===== config.mk =====
export PLATFORM = ihp-sg13g2
export DESIGN_NAME = ctrl_buffer_enteros
export DESIGN_NICKNAME = d
export VERILOG_FILES = /design/src/rtl/ctrl_buffer_enteros.sv
export SDC_FILE = /design/constraint.sdc
export NUM_CORES = 1
export LEC_CHECK = 0
export ABC_CLOCK_PERIOD_IN_PS = 2600
export BUFFER_PORTS_ARGS = -buffer_cell sg13g2_buf_2
export CAP_MARGIN = 20
export CORE_AREA = 20 20 83 86
export CTS_CLUSTER_SIZE = 4
export DETAILED_ROUTE_END_ITERATION = 6
export DIE_AREA = 0 0 103 106
export PLACE_DENSITY = 0.32
export SYNTH_ARGS = -nofsm -noshare
export SYNTH_HDL_FRONTEND = slang
export SYNTH_SLANG_ARGS = --single-unit

===== constraint.sdc =====
create_clock -name clk_i -period 2.6 [get_ports clk_i]
set_input_delay 0.26 -clock clk_i [delete_from_list [all_inputs] [get_ports clk_i]]
set_output_delay 0.26 -clock clk_i [all_outputs]
set_load 0.05 [all_outputs]

===== src/rtl/ctrl_buffer_enteros.sv =====
// Sequencing controller for the integer-pixel row buffer: loads width_fil rows, then streams them out.
// Optional sink backpressure in LECTURA is enabled by defining CTRL_BE_BACKPRESSURE_EN.
module ctrl_buffer_enteros #(
   parameter int width_fil = 16,
   parameter int cnt_w     = $clog2(width_fil)
) (
   input  logic             clk_i,
   input  logic             rst_ni,
   input  logic             inicio_i,
   input  logic             cancelar_i,
   input  logic             fila_val_i,
   output logic             fila_rdy_o,
   input  logic             sal_rdy_i,
   output logic             sal_val_o,
   output logic             buf_wr_o,
   output logic             buf_en_o,
   output logic [cnt_w-1:0] fila_cnt_o,
   output logic             ocupado_o,
   output logic             fin_o
);

   typedef enum logic [1:0] {
      REPOSO  = 2'd0,
      CARGA   = 2'd1,
      LECTURA = 2'd2,
      FIN     = 2'd3
   } state_t;

   localparam logic [cnt_w-1:0] LastRow = cnt_w'(width_fil - 1);

   state_t           state_q, state_d;
   logic [cnt_w-1:0] cnt_q, cnt_d;
   logic             lastRow;
   logic             salAdvance;

   assign lastRow = (cnt_q == LastRow);

`ifdef CTRL_BE_BACKPRESSURE_EN
   assign salAdvance = sal_rdy_i;
`else
   // Without backpressure the sink is assumed always ready.
   logic unusedSalRdy;
   assign unusedSalRdy = sal_rdy_i;
   assign salAdvance   = 1'b1;
`endif

   always_ff @(posedge clk_i or negedge rst_ni) begin
      if (!rst_ni) begin
         state_q <= REPOSO;
         cnt_q   <= '0;
      end else begin
         state_q <= state_d;
         cnt_q   <= cnt_d;
      end
   end

   always_comb begin
      state_d    = state_q;
      cnt_d      = cnt_q;
      fila_rdy_o = 1'b0;
      sal_val_o  = 1'b0;
      buf_wr_o   = 1'b0;
      buf_en_o   = 1'b0;
      ocupado_o  = 1'b0;
      fin_o      = 1'b0;

      case (state_q)
         REPOSO: begin
            if (inicio_i) begin
               state_d = CARGA;
               cnt_d   = '0;
            end
         end
         CARGA: begin
            fila_rdy_o = 1'b1;
            ocupado_o  = 1'b1;
            buf_en_o   = fila_val_i;
            if (fila_val_i) begin
               if (lastRow) begin
                  state_d = LECTURA;
                  cnt_d   = '0;
               end else begin
                  cnt_d = cnt_q + cnt_w'(1);
               end
            end
         end
         LECTURA: begin
            sal_val_o = 1'b1;
            buf_wr_o  = 1'b1;
            ocupado_o = 1'b1;
            buf_en_o  = salAdvance;
            if (salAdvance) begin
               if (lastRow) begin
                  state_d = FIN;
               end else begin
                  cnt_d = cnt_q + cnt_w'(1);
               end
            end
         end
         FIN: begin
            fin_o     = 1'b1;
            ocupado_o = 1'b1;
            state_d   = REPOSO;
            cnt_d     = '0;
         end
         default: begin
            state_d = REPOSO;
            cnt_d   = '0;
         end
      endcase

      // Abort wins over every transition, even the last-row transfer.
      if (cancelar_i) begin
         state_d = REPOSO;
         cnt_d   = '0;
      end
   end

   assign fila_cnt_o = cnt_q;

endmodule


==> Yosys cells after proc, flatten, opt, wreduce, memory -nomap -nowiden <==
Cells that the tools add are included.
{ "word_totals": {"regBits": 6, "output_inout_bits": 10} }
{ "op_classes": {"addsub": 1, "n_eq_ne": 9, "mux": 17, "reduce_logical": 4} }
{ "op_table": {"columns": ["operator", "count"], "rows": [
  ["4-bit two-way mux", 5],
  ["4-bit case mux with 4 select lines", 1],
  ["3-bit != test, second input constant", 5],
  ["2-bit two-way mux", 5],
  ["2-bit case mux with 4 select lines", 1],
  ["4-bit by 1-bit adder with 4-bit output, second input constant", 1],
  ["2-bit equality test, second input constant", 2],
  ["4-bit equality test, second input constant", 1],
  ["1-bit two-way mux", 4],
  ["4-bit AND reduction", 1],
  ["3-bit AND reduction", 1],
  ["3-bit OR reduction", 1],
  ["2-bit by 1-bit equality test with 1-bit output, second input constant", 1],
  ["2-bit zero test", 1],
  ["1-bit case mux with 2 select lines", 1]
]} }

==> Logic depth before layout (Yosys ltp) <==
Gate-level depths: netlist (run 1).
{ "logic_depth": {"word_depth": 5, "ltp_mapped": 5} }

==> Worst setup path after synthesis (run 1) <==
OpenSTA, ideal clock, no wires.
{ "synth_path": {"path_kind": "reg-to-reg", "startpoint": "register cnt_q[0] (netlist: fila_cnt_o[0])", "endpoint": "register cnt_q[1] (netlist: fila_cnt_o[1])", "setup_time_ps": 119, "t_arrival_ps": 1009, "t_required_ps": 2481, "slack_ps": 1472, "stages_incl_launch_ff": 5, "path_buffers": 0, "cell_sequence": "dfrbpq_1 -> nand4_1 -> nor3_2 -> or3_1 -> a21o_1"} }
{ "synth_via": {"elab_chain_cells": 5, "word_cells_on_any_way": 9} }
{ "synth_lines": {"columns": ["item", "line_no", "text"], "rows": [
  ["start: declaration", "32", "logic [cnt_w-1:0] cnt_q, cnt_d;"],
  ["start signal: assignment", "53", "cnt_q <= cnt_d;"],
  ["4-bit by 1-bit adder with 4-bit output or 4-bit equality test (tied branches)", "83, 96, 36", null],
  ["4-bit two-way mux", "79", "if (lastRow) begin"],
  ["4-bit two-way mux", "78", "if (fila_val_i) begin"],
  ["4-bit case mux with 4 select lines", "67", "case (state_q)"],
  ["4-bit two-way mux", "113", "if (cancelar_i) begin"]
]} }
Parallel ways exist; a longest one is shown, timed or not. The select of a mux whose other input is x is not followed.
A chain may end at the register's enable or synchronous reset.

==> Worst setup path in the final report (run 1) <==
{ "layout_path": {"startpoint": "register state_q[1]", "endpoint": "output buf_en_o"} }
{ "layout_via": {"elab_chain_cells": 2, "word_cells_on_any_way": 3} }
{ "layout_lines": {"columns": ["item", "line_no", "text"], "rows": [
  ["start: declaration", "31", "state_t state_q, state_d;"],
  ["start signal: assignment", "52", "state_q <= state_d;"],
  ["2-bit equality test or 2-bit by 1-bit equality test with 1-bit output (tied branches)", "67", null],
  ["1-bit case mux with 2 select lines (*)", "67", null],
  ["end: declaration", "16", "output logic buf_en_o,"]
]} }
Every way passes the cells marked *; elsewhere a longest branch is shown, timed or not.

==> impl_metrics.ini, run 1 <==
[placed_design]
place.gp.congestion = 0.495
dp_hpwl_um = 1280
placed_cells = 63
dp_slack_ns = 1.49
numPortBuffers = 14

[sta]
worst_pin_slew_ns = 0.256
skew_ns = 0.00189
hold_viol_final = 0
final-setup-viol-count = 0
slew_viol_final = 0
rsz0062_at_grt = false
min_period_over_period_pct = 46.2
fin_setup_tns_ns = 0
fmax_mhz = 833
fin_crit_ns = 1.20
max_slew_margin_pct = 89.8
drv_fanout = 0
worst_slack_ns = 1.40

[routing]
vias_per_cell = 6.00
drt_iter0_drc = 28
wire_per_inst_um = 25.3
drc_errors = 0
postRouteAntennaNets = 0
dr_total_vias = 396
dr.pass1.iters = 3
drt-total-wl_um = 1670

[critical_path]
critical_path_arrival_ns = 0.94
crit_required_ns = 2.34
crit_type = reg -> out
endpoint_kind = output pin
cp-start-kind = register
worstPathMaxFanout = 8

[hold_path]
hold_class = reg -> reg

[cells_and_area]
n_antenna_cell = 0
finalNetCount = 74
fill_cells = 273
fin_cells = 66
area_delta_synth_final_pct = 18.0
drive_above_1_share_pct = 30.3

[job]
drv_cap = 0

[pwr]
vdd_ir_drop_max_mv = 0.292
power.density_nw_per_um2 = 255
leakage_nw = 184

[clock_network]
cts.sinks = 6
post_cts_resize_count = 0
cts_tree = done
cts_buffers = 3
clockRootBuffer = buf_2
cts.clk_slew.worst_paths_ns = 0.04
clock_path_buffers = 2
htreeDepth = 1
clk_latency_ns = 0.15
ctsHoldBuffers = 0
post-cts-setup-buffers = 0

[yosys]
netlist.area_leader.share_pct = 39.9
synth_seq_cells = 6
yosysMostFrequentCell = dfrbpq_1
netlist_area_um2 = 737
yosysTopAreaCell = dfrbpq_1
synth_warnings = 1
synth_area_per_cell_um2 = 14.7
synth_area_leaders = dfrbpq_1 (40%), o21ai_1 (6.2%), nand2b_1 (4.9%)
synth-main-ff-cell = dfrbpq_1
synth_commonest_cells = dfrbpq_1 (6), o21ai_1 (5), inv_1 (4), nand2b_1 (4), nor4_1 (3)
synth_cell_types = 24
synth-seq-area-share_pct = 39.9
synthCells = 50
syn-num-nets = 56

[global_routing]
grt_max_degree = 9
antenna_found_initial = 0
overflow = 0
grt_pass1_vias = 427
grt_use_total_pct = 2.27
grt_pass1_wl_um = 2540

[floorplan]
die_w_um = 103
taps = 0
io-pin-count = 16
rows = 16
core-area_um2 = 3770
die_y_um = 106
start_util_pct = 19.5
die_area_um2 = 10900

[run_status]
status = complete, no violations
power by group:
| part | internal [W] | switching [W] |
|---|---|---|
| Sequential | 0.000130 | 0.00000487 |
| Combinational | 0.0000147 | 0.0000268 |
| Clock | 0.0000227 | 0.0000221 |
per-layer routing:
| metal | up-vias | global-route usage, % | share of wire [%] | wire [µm] |
|---|---|---|---|---|
| Metal1 | 213 | - | - | - |
| Metal2 | 181 | 5.98 | 55 | 914 |
| Metal3 | 2 | 3.49 | 44 | 741 |
| Metal4 | 0 | 0 | 0.72 | 12 |
| Metal5 | - | 0 | 0 | 0 |
layout by cell type, fill, tap and decap left out:
cell type	instances
buf_2	17
dfrbpq_1	6
o21ai_1	5
nand2b_1	4
inv_1	4
nor4_1	3
or2_1	2
nand2_1	2
nor2_1	2
nand4_1	2
nor3_1	2
a21o_1	2
a22oi_1	2
a21oi_1	2
buf_1	2
nor2b_1	1
and2_1	1
and3_1	1
nor3_2	1
xnor2_1	1
or3_1	1
or3_2	1
mux2_2	1
nand3_1	1
per-stage QoR:
| step | utilization, % | hold WS, ns | total power, W | instance area [µm²] |
|---|---|---|---|---|
| 2_1_floorplan | - | 0.357 | 0.000166 | 737 |
| 3_3_place_gp | 22.3 | 0.305 | 0.000180 | 842 |
| 3_5_place_dp | 22.3 | 0.312 | 0.000179 | 842 |
| 4_1_cts | 23.0 | 0.325 | 0.000224 | 869 |
| 5_1_grt | 23.0 | 0.352 | 0.000231 | 869 |
| 6_report | 23.0 | 0.319 | 0.000222 | 869 |
cell families after synthesis:
family	count (synthesis)	share of synthesized area [%]
muxes	1	2.71
and+or+nand+nor	24	32.5
DFF	6	39.9
xor gates and xnor gates	1	1.97
buffers and inverters	7	7.88
AOI/OAI and AO/OA	11	15.0
cell type report:
cell class	instances	area, µm²	area share (%)
Inverter	4	21.8	2.51
Timing Repair Buffer	16	142	16.3
Multi-Input combinational cell	37	385	44.3
Clock buffer	3	27.2	3.13
Sequential cell	6	294	33.8
registers in the layout, summed over array words and instances (netlist names):
register    flops
fila_cnt_o      4
state_q         2
critical path: stages, from the launching register on:
cell	delay (ns)
dfrbpq_1	0.22
buf_1	0.18
nand2b_1	0.16
o21ai_1	0.07
buf_2	0.16
path summary, 6_finish.rpt:
kind | startpoint | to | slack (ns) | cells after the start
hold reg to reg | fila_cnt_o[3] | fila_cnt_o[3] | 0.32 | 2
setup reg to reg | fila_cnt_o[0] | fila_cnt_o[1] | 1.48 | 4
setup / recovery | state_q[1] | buf_en_o | 1.40 | 4
hold / removal | fila_cnt_o[3] | fila_cnt_o[3] | 0.32 | 2
min in group asynchronous | rst_ni | fila_cnt_o[2] | 0.35 | 1
max in group asynchronous | rst_ni | fila_cnt_o[3] | 2.23 | 1
(Power assumes the default switching activity.)
==> run 2, diff against run 1 <==
ABC_CLOCK_PERIOD_IN_PS = 1230   (was 2600)
clock period = 1.23 ns   (was 2.6 ns; I/O delays follow)
==> run 2 against run 1 <==
  * Core utilization increased by 0.77 points
  * Total power rose by 110%
  * Clock power rose by 100%
  * Register-to-register slack got worse by 1.2 ns
  * Global-route usage is 0.077 points lower
  * Final area increased by 3.3%
  * Flip-flop and latch count stayed put
  * Cell count up 6.1%
  * Combinational power grew 130%
  * Critical path type is now reg -> reg
  * Worst setup slack worse by 1.2 ns
  * Via count decreased by 2.8%
==> impl_metrics.ini, run 2 (same netlist as run 1, synthesis figures left out) <==
[run_status]
status = complete, no violations

[pwr]
combPwrFrac_pct = 20.2
p_clk_share_pct = 19.6
power.switching_w = 0.000111
swShare_pct = 23.7
seqPwrFrac_pct = 60.2
intPower_w = 0.000357
power.density_nw_per_um2 = 521
leakage_nw = 179
vdd_ir_drop_max_mv = 0.587

[global_routing]
grt_max_degree = 9
grt_pass1_vias = 401
overflow = 0
grt_use_total_pct = 2.20
antenna_found_initial = 0
grt_pass1_wl_um = 2530

[sta]
drv_fanout = 0
max_slew_margin_pct = 91.2
rsz0062_at_grt = false
min_period_over_period_pct = 80.0
worst_pin_slew_ns = 0.221
fin_crit_ns = 0.984
holdWs_ns = 0.204
hold_viol_final = 0
fin_setup_tns_ns = 0
skew_ns = 0.00161
fmax_mhz = 1020
final-setup-viol-count = 0
slew_viol_final = 0

[placed_design]
dp_hpwl_um = 1300
place.gp.congestion = 0.494
placed_cells = 67
numPortBuffers = 14

[cells_and_area]
largest_register_ffs = 4
n_antenna_cell = 0
final_cell_mix = buf_2 (17), dfrbpq_1 (6), buf_1 (6)
layout_commonest_cell = buf_2
fin_cells = 70
finalNetCount = 78
fill_cells = 288
area_delta_synth_final_pct = 21.9
drive_above_1_share_pct = 28.6
final_core_util_pct = 23.8

[clock_network]
htreeDepth = 1
cts_tree = done
ctsHoldBuffers = 0
cts.sinks = 6
clock_path_buffers = 2
post-cts-setup-buffers = 0
clockRootBuffer = buf_2
post_cts_resize_count = 0
cts.clk_slew.worst_paths_ns = 0.04
cts_buffers = 3
clk_latency_ns = 0.15

[routing]
wire_per_inst_um = 23.0
vias_per_cell = 5.50
dr_total_vias = 385
postRouteAntennaNets = 0
drc_errors = 0
dr.pass1.iters = 3
drt_iter0_drc = 37
drt-total-wl_um = 1610

[critical_path]
critical_path_arrival_ns = 1.02
cp-start-kind = register
r2r_setup_slack_ns = 0.25
worstPathMaxFanout = 5
endpoint_kind = register
crit_type = reg -> reg
crit_required_ns = 1.26

[floorplan]
die_w_um = 103
die_area_um2 = 10900
start_util_pct = 19.5
taps = 0
rows = 16
die_y_um = 106
io-pin-count = 16
core-area_um2 = 3770

[job]
drv_cap = 0

[hold_path]
hold_class = in -> async
==> run 2: changes by cell type in the layout (fill, tap and decap cells not counted) <==
cell,previous run,this run
buf_1,2,6
==> run 2: cell type report <==
class / count / area (µm²) / area share (%)
Timing Repair Buffer: 20 / 171 / 19.0
Inverter: 4 / 21.8 / 2.42
Clock buffer: 3 / 27.2 / 3.03
Multi-Input combinational cell: 37 / 385 / 42.8
Sequential cell: 6 / 294 / 32.7
==> run 2: stage by stage <==
step           power (W)  setup slack [ns]  instance area, µm²
6_report        0.000468             0.246                 898
4_1_cts         0.000472             0.218                 898
3_3_place_gp    0.000383             0.191                 871
3_5_place_dp    0.000381             0.241                 871
5_1_grt         0.000491             0.152                 898
2_1_floorplan   0.000350             0.102                 737
==> run 2: worst paths after layout <==
check	start	end	depth (start not counted)
max reg2reg	fila_cnt_o[2]	fila_cnt_o[1]	4
max	fila_cnt_o[2]	fila_cnt_o[1]	4
min reg2reg	fila_cnt_o[3]	fila_cnt_o[3]	2
min in group clk_i	cancelar_i	state_q[0]	3
max in group asynchronous	rst_ni	fila_cnt_o[3]	1
min	rst_ni	fila_cnt_o[2]	1
==> run 2: routing by layer <==
layer   track usage, %  up-vias  routed length, µm
Metal2            6.07      160                920
Metal5               0        -                  0
Metal4               0        0                 15
Metal1               -      221                  -
Metal3            3.16        4                671
==> run 2: power groups by stage <==
stage | combinational [W] | clock (W) | sequential [W]
finish | 0.0000944 | 0.0000917 | 0.000282
global route | 0.000103 | 0.000105 | 0.000283
CTS | 0.0000963 | 0.0000941 | 0.000282
detailed placement | 0.0000959 | 0 | 0.000285
global placement | 0.0000979 | 0 | 0.000285
floorplan | 0.0000529 | 0 | 0.000297
==> run 2: critical path: stages (launching register included) <==
cell      delay, ns
dfrbpq_1       0.22
nand4_1        0.24
nor3_2         0.19
or3_1          0.14
a21o_1         0.09
==> run 3, diff against run 2 <==
ABC_CLOCK_PERIOD_IN_PS = 800   (was 1230)
PLACE_DENSITY = 0.33   (was 0.32)
clock period = 0.8 ns   (was 1.23 ns; I/O delays follow)
==> run 3 against run 2 <==
  * The run now ends with negative setup slack unresolved
  * Non-clock buffer count is 18 higher
  * Clock power is 77% higher
  * Sequential power is 55% higher
  * Critical path type unchanged
  * Critical endpoint is now state_q[0]
==> impl_metrics.ini, run 3 (same netlist as run 1, synthesis figures left out) <==
[floorplan]
io-pin-count = 16
die_area_um2 = 10900
core-area_um2 = 3770
die_w_um = 103
die_y_um = 106
start_util_pct = 19.5
taps = 0
rows = 16

[routing]
drt-total-wl_um = 1830
dr.pass1.iters = 4
dr.max_layer_used = Metal4
wl_metal4_um = 24
wire_per_inst_um = 20.6
drt_iter0_drc = 26
dr_wl_metal3_um = 684
postRouteAntennaNets = 0
drc_errors = 0
dr_total_vias = 453
drt-metal2-wl_um = 1130
vias_per_cell = 5.09

[global_routing]
grt_pass1_wl_um = 2970
overflow = 0
antenna_found_initial = 0
grt_pass1_vias = 473
grt_max_degree = 8
grt_use_total_pct = 2.60

[placed_design]
dp_slack_ns = -0.120
dpl_cell_area_um2 = 1030
numPortBuffers = 14
dp_hpwl_um = 1460
place.gp.congestion = 0.466

[critical_path]
critPathTopFamily = simple AND/OR/NAND/NOR gates
critical_path_arrival_ns = 0.95
slowest_stage = dfrbpq_2
r2r-start = fila_cnt_o[0]
crit_required_ns = 0.84
startpoint = fila_cnt_o[0]
worstPathMaxFanout = 2
cp_slowest_stage_delay_ns = 0.19
crit_path_cell_trace = nand4_1 -> buf_4 -> buf_2 -> mux2_2 -> nor3_2 -> a21o_1
endpoint_kind = register
cp-start-kind = register
crit_type = reg -> reg
critPathBufInv = 2

[cells_and_area]
final_core_util_pct = 31.3
area_delta_synth_final_pct = 60.1
finalNetCount = 96
final_cell_mix = buf_2 (17), buf_1 (16), dfrbpq_2 (6)
stdcell_area_um2 = 1180
n_antenna_cell = 0
largest_register_ffs = 4
drive_above_1_share_pct = 44.9
layout_commonest_cell = buf_2

[pwr]
leakage_nw = 167
vdd_ir_drop_max_mv = 1.75
power.density_nw_per_um2 = 672

[sta]
max_slew_margin_pct = 92.6
fmax_mhz = 1090
holdWs_ns = 0.163
slew_viol_final = 0
drv_fanout = 0
worst_pin_slew_ns = 0.186
rsz0062_at_grt = true
skew_ns = 0.0102
min_period_over_period_pct = 114
final-setup-viol-count = 11
worst_slack_ns = -0.116
hold_viol_final = 0
fin_crit_ns = 0.916

[run_status]
status = complete, but fails checks
violations = negative setup slack

[clock_network]
cts_tree = done
cts_buffers = 3
cts.sinks = 6
ctsHoldBuffers = 0
clk_latency_ns = 0.15
clock_path_buffers = 2
clockRootBuffer = buf_2
cts.clk_slew.worst_paths_ns = 0.05
htreeDepth = 1

[hold_path]
hold_class = in -> async

[job]
drv_cap = 0
## run 3: cell types whose count changed in the layout (fill, tap and decap cells not counted), moves of 4 or more
cell      previous run  this run
buf_8                0         5
dfrbpq_2             0         6
dfrbpq_1             6         0
buf_4                0         4
buf_1                6        16
## run 3: repair_timing
item	in CTS	in global routing
setup buffers	1	1
gates resized for setup	10	10
pin swaps	3	3
setup endpoints to repair	12	12
## run 3: layer usage
metal / track usage, % / up-vias
Metal5: 0 / -
Metal4: 0 / 0
Metal3: 3.65 / 4
Metal2: 7.31 / 190
Metal1: - / 259
## run 3: power breakdown
group	total (W)	internal [W]	switching, W
Sequential	0.000437	0.000428	0.00000844
Combinational	0.000194	0.0000898	0.000104
Clock	0.000162	0.0000877	0.0000738
Total	0.000793	0.000606	0.000186
## run 3: cell type report
type,count,area (µm²)
timing repair buffer,38,412
fill,267,2590
clock buffer,4,34.5
sequential,6,305
inverter,4,23.6
multi-input combinational,37,405
## run 3: final timing paths
path,cells after the start,endpoint,slack [ns]
max,6,state_q[0],-0.12
min,1,fila_cnt_o[3],0.16
max reg2reg,6,state_q[0],-0.12
min reg2reg,3,fila_cnt_o[3],0.38
max in group asynchronous,1,fila_cnt_o[2],0.61
min in group clk_i,4,state_q[0],0.24
## run 3: through the flow
stage	power, W	TNS (ns)	instances
final	0.000793	-0.712	89
after detailed placement	0.000613	-0.410	83
after global routing	0.000826	-1.28	89
after global placement	0.000617	-0.404	83
after CTS	0.000788	-0.828	88
after floorplan	0.000549	-0.696	50
